`src/rtl/mem_arb_pkg.sv`:
```
// Shared types for the unified-memory arbiter: FSM states, port owner encoding
// and the width of the read-latency counter.
package mem_arb_pkg;

  typedef enum logic [1:0] {
    IDLE  = 2'd0,
    ISSUE = 2'd1,
    WAIT  = 2'd2,
    RESP  = 2'd3
  } state_t;

  typedef enum logic {
    OWN_CPU = 1'b0,
    OWN_DBG = 1'b1
  } owner_t;

  localparam int LAT_W = 4;

endpackage

```
`src/rtl/mem_arb_picker.sv`:
```
// Grant selection between the CPU and debug ports. With MEM_ARB_RR_EN defined a
// tie goes to the port not served last; otherwise debug always wins a tie.
module mem_arb_picker
  import mem_arb_pkg::*;
(
`ifdef MEM_ARB_RR_EN
  input  logic   clk,
  input  logic   reset,
  input  logic   take,
`endif
  input  logic   c_req,
  input  logic   d_req,
  output owner_t winner
);

`ifdef MEM_ARB_RR_EN
  owner_t last_r;

  // Tie-break against the most recent grantee; a lone request always wins
  always_comb begin
    winner = OWN_CPU;
    if (c_req && d_req) begin
      winner = (last_r == OWN_CPU) ? OWN_DBG : OWN_CPU;
    end else if (d_req) begin
      winner = OWN_DBG;
    end else begin
      winner = OWN_CPU;
    end
  end

  // Pointer starts as "CPU served last" and follows every grant
  always_ff @(posedge clk or posedge reset) begin
    if (reset) begin
      last_r <= OWN_CPU;
    end else if (take) begin
      last_r <= winner;
    end
  end
`else
  // Fixed priority: the loader keeps the core in reset while it owns memory
  always_comb begin
    winner = OWN_CPU;
    if (d_req) begin
      winner = OWN_DBG;
    end else begin
      winner = OWN_CPU;
    end
  end
`endif

endmodule

```
`src/rtl/mem_arbiter.sv`:
```
// Sequencer/arbiter for the shared MIPS instruction/data memory port: one timed
// access per grant, fixed read latency, one-cycle ack. Option: MEM_ARB_RR_EN.
module mem_arbiter
  import mem_arb_pkg::*;
#(
  parameter int AW      = 32,
  parameter int DW      = 32,
  parameter int LATENCY = 1
)(
  input  logic          clk,
  input  logic          reset,
  input  logic          c_req,
  input  logic          c_we,
  input  logic [AW-1:0] c_addr,
  input  logic [DW-1:0] c_wdata,
  output logic          c_ack,
  output logic [DW-1:0] c_rdata,
  input  logic          d_req,
  input  logic          d_we,
  input  logic [AW-1:0] d_addr,
  input  logic [DW-1:0] d_wdata,
  output logic          d_ack,
  output logic [DW-1:0] d_rdata,
  output logic          m_en,
  output logic          m_we,
  output logic [AW-1:0] m_addr,
  output logic [DW-1:0] m_wdata,
  input  logic [DW-1:0] m_rdata,
  output logic          busy,
  output logic          owner
);

  if (LATENCY < 1 || LATENCY > 15) begin : g_lat_chk
    $error("mem_arbiter: LATENCY must be within 1..15");
  end

  localparam logic [LAT_W-1:0] LAT_LOAD = LAT_W'(LATENCY - 1);

  state_t           state_r;
  owner_t           owner_r;
  owner_t           win_s;
  logic [LAT_W-1:0] cnt_r;
  logic             tx_we_r;
  logic             any_req_s;
  logic             sel_we_s;
  logic [AW-1:0]    sel_addr_s;
  logic [DW-1:0]    sel_wdata_s;
  logic [DW-1:0]    rdata_r;
  logic             c_ack_r;
  logic             d_ack_r;
  logic             m_en_r;
  logic             m_we_r;
  logic [AW-1:0]    m_addr_r;
  logic [DW-1:0]    m_wdata_r;
  logic             busy_r;

  assign any_req_s = c_req | d_req;

`ifdef MEM_ARB_RR_EN
  logic take_s;
  assign take_s = (state_r == IDLE) && any_req_s;
`endif

  mem_arb_picker u_picker (
`ifdef MEM_ARB_RR_EN
    .clk    (clk),
    .reset  (reset),
    .take   (take_s),
`endif
    .c_req  (c_req),
    .d_req  (d_req),
    .winner (win_s)
  );

  // Request fields of the winning port
  always_comb begin
    sel_we_s    = c_we;
    sel_addr_s  = c_addr;
    sel_wdata_s = c_wdata;
    if (win_s == OWN_DBG) begin
      sel_we_s    = d_we;
      sel_addr_s  = d_addr;
      sel_wdata_s = d_wdata;
    end else begin
      sel_we_s    = c_we;
      sel_addr_s  = c_addr;
      sel_wdata_s = c_wdata;
    end
  end

  // Transaction FSM; every output is a register loaded on the transition into its state
  always_ff @(posedge clk or posedge reset) begin
    if (reset) begin
      state_r   <= IDLE;
      owner_r   <= OWN_CPU;
      cnt_r     <= {LAT_W{1'b0}};
      tx_we_r   <= 1'b0;
      rdata_r   <= {DW{1'b0}};
      c_ack_r   <= 1'b0;
      d_ack_r   <= 1'b0;
      m_en_r    <= 1'b0;
      m_we_r    <= 1'b0;
      m_addr_r  <= {AW{1'b0}};
      m_wdata_r <= {DW{1'b0}};
      busy_r    <= 1'b0;
    end else begin
      case (state_r)
        IDLE: begin
          if (any_req_s) begin
            state_r   <= ISSUE;
            owner_r   <= win_s;
            tx_we_r   <= sel_we_s;
            m_en_r    <= 1'b1;
            m_we_r    <= sel_we_s;
            m_addr_r  <= sel_addr_s;
            m_wdata_r <= sel_wdata_s;
            busy_r    <= 1'b1;
          end else begin
            state_r   <= IDLE;
          end
        end
        ISSUE: begin
          state_r <= WAIT;
          cnt_r   <= LAT_LOAD;
          m_en_r  <= 1'b0;
          m_we_r  <= 1'b0;
        end
        WAIT: begin
          if (cnt_r == {LAT_W{1'b0}}) begin
            state_r <= RESP;
            c_ack_r <= (owner_r == OWN_CPU);
            d_ack_r <= (owner_r == OWN_DBG);
            if (!tx_we_r) begin
              rdata_r <= m_rdata;
            end
          end else begin
            cnt_r <= cnt_r - LAT_W'(1);
          end
        end
        RESP: begin
          state_r <= IDLE;
          c_ack_r <= 1'b0;
          d_ack_r <= 1'b0;
          busy_r  <= 1'b0;
        end
        default: begin
          state_r <= IDLE;
          c_ack_r <= 1'b0;
          d_ack_r <= 1'b0;
          m_en_r  <= 1'b0;
          m_we_r  <= 1'b0;
          busy_r  <= 1'b0;
        end
      endcase
    end
  end

  assign c_ack   = c_ack_r;
  assign d_ack   = d_ack_r;
  assign c_rdata = rdata_r;
  assign d_rdata = rdata_r;
  assign m_en    = m_en_r;
  assign m_we    = m_we_r;
  assign m_addr  = m_addr_r;
  assign m_wdata = m_wdata_r;
  assign busy    = busy_r;
  assign owner   = owner_r;

endmodule

```
`config.mk`:
```
export PLATFORM = ihp-sg13g2
export DESIGN_NAME = mem_arbiter
export DESIGN_NICKNAME = d
export VERILOG_FILES = /design/src/rtl/mem_arb_pkg.sv /design/src/rtl/mem_arb_picker.sv /design/src/rtl/mem_arbiter.sv
export SDC_FILE = /design/constraint.sdc
export NUM_CORES = 1
export LEC_CHECK = 0
export BUFFER_PORTS_ARGS = -buffer_cell sg13g2_buf_4
export CAP_MARGIN = 10
export CORE_MARGIN = 24
export CORE_UTILIZATION = 47
export CTS_CLUSTER_DIAMETER = 60
export DETAILED_ROUTE_END_ITERATION = 6
export MAX_ROUTING_LAYER = Metal4
export PLACE_DENSITY_LB_ADDON = 0.25
export SLEW_MARGIN = 20
export SYNTH_ARGS = -nofsm -noshare
export SYNTH_HDL_FRONTEND = slang
export SYNTH_SLANG_ARGS = --single-unit
```
`constraint.sdc`:
```
create_clock -name clk -period 3.2 [get_ports clk]
set_clock_uncertainty 0.1 [all_clocks]
set_input_delay 0.32 -clock clk [delete_from_list [all_inputs] [get_ports clk]]
set_output_delay 0.32 -clock clk [all_outputs]
set_load 0.05 [all_outputs]
```
==> results of run 1 <==
## cells by family (layout without fill, tap and decap cells)
family / Yosys count / count (layout) / share of synthesized area
muxes: 163 / 163 / 0.311
DFF: 109 / 109 / 0.562
buffers and inverters: 60 / 364 / 0.0802
and+or+nand+nor: 37 / 37 / 0.0363
AOI/OAI and AO/OA: 10 / 10 / 0.00993
## registers in the layout, summed over array words and instances (netlist names)
name     flops
m_addr      32
d_ack        1
m_en         1
state_r      2
m_we         1
c_rdata     32
c_ack        1
tx_we_r      1
busy         1
owner        1
m_wdata     32
cnt_r        4
## layout make-up
class                           instances  area (um^2)  area share
Sequential cell                       109         5340       0.377
Timing Repair Buffer                  340         4640       0.328
Multi-Input combinational cell        210         3400       0.240
Clock buffer                           17          749      0.0529
Inverter                                4         23.6     0.00167
Clock inverter                          3         16.3     0.00115
## per-stage QoR
stage          std cells  setup slack [ps]
2_1_floorplan        379               700
3_3_place_gp         663              1250
3_5_place_dp         663              1170
4_1_cts              683              1440
5_1_grt              683              1330
6_report             683              1460
## power by group
part,total [mW],switching [mW],internal [mW]
combinational,3.48,2.01,1.47
clock,1.12,0.372,0.750
sequential,3.06,0.299,2.76
total,7.66,2.68,4.98
## metal layers
metal   share of wire  GRT usage
Metal5              0          -
Metal4         0.0068          0
Metal3           0.44      0.144
Metal2           0.55      0.230
## worst max-delay path, stage by stage
cell    delay (ps)
buf_4           90
buf_1          140
buf_1          190
buf_1          230
buf_1          250
buf_1          260
mux2_1         210
mux2_1         120
## layout by cell type, fill, tap and decap left out, drive strengths merged
cell    instances
buf           357
mux2          163
dfrbpq        109
nand3           9
inv             7
o21ai           6
nor2b           6
nand2           5
nor2            3
and2            3
or2             3
nor3            2
a22oi           2
nand4           2
a21oi           2
or3             1
or4             1
nor4            1
nand3b          1
## synth_stat cells
| cell type | n |
|---|---|
| a21oi_1 | 2 |
| a22oi_1 | 2 |
| and2_1 | 3 |
| buf_1 | 37 |
| buf_16 | 4 |
| buf_2 | 2 |
| buf_4 | 4 |
| buf_8 | 9 |
| dfrbpq_1 | 109 |
| inv_1 | 3 |
| inv_2 | 1 |
| mux2_1 | 163 |
| nand2_1 | 5 |
| nand3_1 | 9 |
| nand3b_1 | 1 |
| nand4_1 | 2 |
| nor2_1 | 3 |
| nor2b_1 | 5 |
| nor2b_2 | 1 |
| nor3_1 | 2 |
| nor4_1 | 1 |
| o21ai_1 | 6 |
| or2_1 | 2 |
| or2_2 | 1 |
| or3_1 | 1 |
| or4_1 | 1 |
## worst max path at each step
stage                                   end  slack (ps)  depth (start not counted)
floorplan                  busy$_DFFE_PP0P_         700                          1
global placement    m_wdata[17]$_DFFE_PP0P_        1250                          8
detailed placement  m_wdata[13]$_DFFE_PP0P_        1170                          8
CTS                 c_rdata[22]$_DFFE_PP0P_        1440                          5
global route        c_rdata[22]$_DFFE_PP0P_        1330                          5
finish              m_wdata[21]$_DFFE_PP0P_        1460                          8
==> flow_metrics.py, run 1 <==
metrics = {
    "status": {
        "status": "finished, violations left",
        "violations": "max-fanout violations",
    },
    "cells_and_area": {
        "num_antenna_cells": 0,
        "fill_cells": 779,
        "fin_nets": 848,
        "final_area_mm2": 0.0142,
        "post-route-util": 0.733,
        "drive_above_1_share": 0.469,
        "area_growth_pct": 49.1,
    },
    "global_route": {
        "grt_pass1_vias": 4321,
        "overflow": 0,
        "grt_max_degree": 17,
        "antenna_found_initial": 0,
        "grt.total_usage": 0.126,
        "grt_pass1_wl_mm": 35.7,
    },
    "route": {
        "num_vias": 3743,
        "wl_metal2_mm": 13.7,
        "route.metal3.wl_mm": 11.1,
        "via_per_inst": 5.48,
        "drt-total-wl_mm": 24.9,
        "wire_per_inst_um": 36.5,
        "initialDrtViolationCount": 136,
        "drc": 0,
        "metal4WireLength_um": 170,
        "drtAntennaViolNets": 0,
        "first_pass_iters": 4,
    },
    "clock_network": {
        "cts_setup_buffers": 0,
        "cts_resized": 0,
        "insertion_delay_ps": 290,
        "cts.clk_slew.worst_paths_ps": 30,
        "root_buffer": "buf_8",
        "htreeDepth": 4,
        "cts_made_buffers": 17,
        "numClockSinks": 109,
        "cts_tree": "done",
        "cts_buffer_depth": 2,
        "postCtsHoldBufs": 0,
    },
    "floorplan": {
        "taps": 0,
        "die_w_um": 190,
        "num_rows": 36,
        "ios": 300,
        "die-area_mm2": 0.0362,
        "core_region_area_mm2": 0.0193,
        "chipHeight_um": 190,
        "start_util": 0.491,
    },
    "worst_setup_path": {
        "crit_start": "d_req",
        "r2r-end": "c_rdata[22]$_DFFE_PP0P_",
        "cp_max_fo": 8,
        "rrSetupSlack_ps": 1500,
        "cp.arrival_ps": 1810,
        "worstSetupPathType": "in -> reg",
        "start_kind": "input pin",
        "worstPathRequired_ps": 3270,
        "cp-end-kind": "flip-flop",
        "r2r-start": "cnt_r[0]$_DFFE_PP0P_",
        "reg2reg_depth": 5,
    },
    "synth": {
        "avgSynthCellArea_um2": 25.1,
        "synth-seq-area-share": 0.562,
        "synthTopCellsByArea": "dfrbpq_1 56%, mux2_1 31%, buf_1 2.8%, buf_8 2.2%, buf_16 1.9%",
        "syn_area_mm2": 0.00950,
        "yosysWarningCount": 1,
        "syn-num-nets": 545,
        "ys_ff_latch": 109,
        "ys_types": 26,
        "synthCells": 379,
        "synth_top_cell_area_share": 0.562,
        "yosysTopAreaCell": "dfrbpq_1",
    },
    "timing": {
        "tns_ps": 0,
        "holdWs_ps": 120,
        "fmax_mhz": 575,
        "grt_setup_unrepaired": "false",
        "finalSetupViolations": 0,
        "drv_fanout": 1,
        "period_share": 0.543,
        "final-hold-violation-count": 0,
        "final.min_clock_period_ps": 1740,
        "slew_headroom": 0.814,
        "worst_pin_slew_ps": 466,
        "slew_violations": 0,
    },
    "job": {
        "drv_cap": 0,
    },
    "power_and_ir_drop": {
        "leakagePower_nw": 479,
        "powerDensity_mw_per_mm2": 541,
        "power_mw": 7.66,
        "vdd_drop_max_v": 0.00333,
    },
    "hold_path": {
        "hold_depth": 2,
        "worstHoldStart": "m_rdata[9]",
        "hp-class": "in -> reg",
        "holdPathEnd": "c_rdata[9]$_DFFE_PP0P_",
    },
    "place": {
        "io_buffers": 299,
        "post_dp_cell_area_mm2": 0.0134,
        "globalplace.congestion": 0.785,
        "hpwl_mm": 21.7,
    },
}
No activity file was read; power rests on OpenSTA's default activity.
==> run 2: changes to the inputs <==
==> constraint.sdc (replaced) <==
create_clock -name clk -period 1.7 [get_ports clk]
set_clock_uncertainty 0.1 [all_clocks]
set_input_delay 0.17 -clock clk [delete_from_list [all_inputs] [get_ports clk]]
set_output_delay 0.17 -clock clk [all_outputs]
set_load 0.05 [all_outputs]
==> run 2 against run 1 <==
Effect of this change:
- the flow still finishes with violations (max-fanout violations)
- die area unchanged
- clock-buffer cell count unchanged
- highest routed layer unchanged
- wire length increased by 5.9%
- critical path depth is 4 lower
- first-iteration DRC count increased by 36%
- register-to-register slack worse by 1200 ps
==> flow_metrics.py, run 2 (synthesis gave the netlist of run 1 again) <==
metrics = {
    "status": {
        "status": "finished, violations left",
        "violations": "max-fanout violations",
    },
    "clock_network": {
        "cts_buffer_depth": 2,
        "cts.clk_slew.worst_paths_ps": 30,
        "root_buffer": "buf_8",
        "insertion_delay_ps": 290,
        "cts_made_buffers": 17,
        "numClockSinks": 109,
        "htreeDepth": 4,
        "cts_setup_buffers": 0,
        "postCtsHoldBufs": 32,
        "cts_tree": "done",
        "cts_resized": 0,
    },
    "timing": {
        "slew_violations": 0,
        "grt_setup_unrepaired": "false",
        "final.min_clock_period_ps": 1360,
        "fmax_mhz": 734,
        "final-hold-violation-count": 0,
        "drv_fanout": 1,
        "setup_slack_ps": 337,
        "tns_ps": 0,
        "holdWs_ps": 20.2,
        "slew_headroom": 0.892,
        "finalSetupViolations": 0,
        "worst_pin_slew_ps": 271,
        "period_share": 0.802,
    },
    "route": {
        "metal4WireLength_um": 288,
        "num_vias": 3999,
        "first_pass_iters": 4,
        "route.metal3.wl_mm": 11.9,
        "wire_per_inst_um": 36.6,
        "wl_metal2_mm": 14.2,
        "via_per_inst": 5.55,
        "drt-total-wl_mm": 26.4,
        "drc": 0,
        "initialDrtViolationCount": 185,
        "drtAntennaViolNets": 0,
    },
    "global_route": {
        "grt_pass1_wl_mm": 37.5,
        "grt_max_degree": 17,
        "use_metal4": 0.00295,
        "use_metal2": 0.236,
        "antenna_found_initial": 0,
        "grt_use_metal3": 0.154,
        "overflow": 0,
        "grt_pass1_vias": 4540,
        "grt.total_usage": 0.133,
        "grt.busiest_layer": "Metal2",
    },
    "floorplan": {
        "die-area_mm2": 0.0362,
        "taps": 0,
        "core_region_area_mm2": 0.0193,
        "num_rows": 36,
        "ios": 300,
        "die_w_um": 190,
        "chipHeight_um": 190,
        "start_util": 0.491,
    },
    "cells_and_area": {
        "final_area_mm2": 0.0147,
        "num_antenna_cells": 0,
        "layout_common_cells": "299 x buf_4, 163 x mux2_1, 109 x dfrbpq_1",
        "fin_nets": 885,
        "seqCellArea_mm2": 0.00534,
        "drive_above_1_share": 0.451,
        "fill_cells": 697,
        "multiInputGateArea_mm2": 0.00340,
        "area_growth_pct": 55.1,
        "layout_commonest_cell": "buf_4",
    },
    "worst_setup_path": {
        "cp.arrival_ps": 1430,
        "cp_max_fo": 8,
        "worstSetupPathType": "reg -> reg",
        "worstPathRequired_ps": 1760,
        "start_kind": "flip-flop",
        "cp-end-kind": "flip-flop",
    },
    "place": {
        "post_dp_cell_area_mm2": 0.0134,
        "globalplace.congestion": 0.771,
        "io_buffers": 299,
        "hpwl_mm": 21.8,
        "dp_slack_ps": 237,
    },
    "job": {
        "drv_cap": 0,
    },
    "hold_path": {
        "hp-class": "in -> async",
    },
    "power_and_ir_drop": {
        "powerDensity_mw_per_mm2": 987,
        "leakagePower_nw": 461,
        "vdd_drop_max_v": 0.0111,
    },
}
[run 2: cell count changes in the layout (fill, tap and decap cells not counted), sizes merged]
| cell | change |
|---|---|
| dlygate4sd3 | +32 |
| buf | +5 |
[run 2: routing by layer]
| layer | vias up | part of all wire |
|---|---|---|
| Metal3 | 43 | 0.45 |
| Metal1 | 2078 | - |
| Metal5 | - | 0 |
| Metal4 | 0 | 0.011 |
| Metal2 | 1878 | 0.54 |
[run 2: where the power goes]
part           internal, mW  total, mW  switching, mW
clock                  1.41       2.11          0.696
combinational          2.81       6.65           3.84
sequential             5.20       5.79          0.593
total                  9.42       14.5           5.13
[run 2: final timing paths]
path,start,end,slack (ps),depth (start not counted)
setup / recovery,cnt_r[0]$_DFFE_PP0P_,c_rdata[26]$_DFFE_PP0P_,340,4
hold / removal,reset,m_wdata[6]$_DFFE_PP0P_,20,2
setup reg to reg,cnt_r[0]$_DFFE_PP0P_,c_rdata[26]$_DFFE_PP0P_,340,4
hold reg to reg,m_en$_DFFE_PP0P_,m_en$_DFFE_PP0P_,190,2
max in group asynchronous,reset,d_ack$_DFFE_PP0P_,1000,4
min in group clk,d_wdata[24],m_wdata[24]$_DFFE_PP0P_,70,3
[run 2: area by class of cell]
cell class,instances,area share
Inverter,4,0.00172
Multi-Input combinational cell,210,0.231
Timing Repair Buffer,377,0.353
Clock buffer,17,0.0509
Sequential cell,109,0.362
Clock inverter,3,0.00111
[run 2: stage by stage]
step                      utilization  instances  total power, mW
after floorplan                     -        379             10.1
after global placement          0.695        668             12.3
after detailed placement        0.695        668             12.4
after CTS                       0.762        720             14.6
after global routing            0.762        720             15.1
final                           0.762        720             14.5
[run 2: worst max-delay path, stage by stage (launching register included)]
cell and delay (ps):
dfrbpq_1 220, nor2_1 160, nand3_1 290, buf_1 270, mux2_1 210
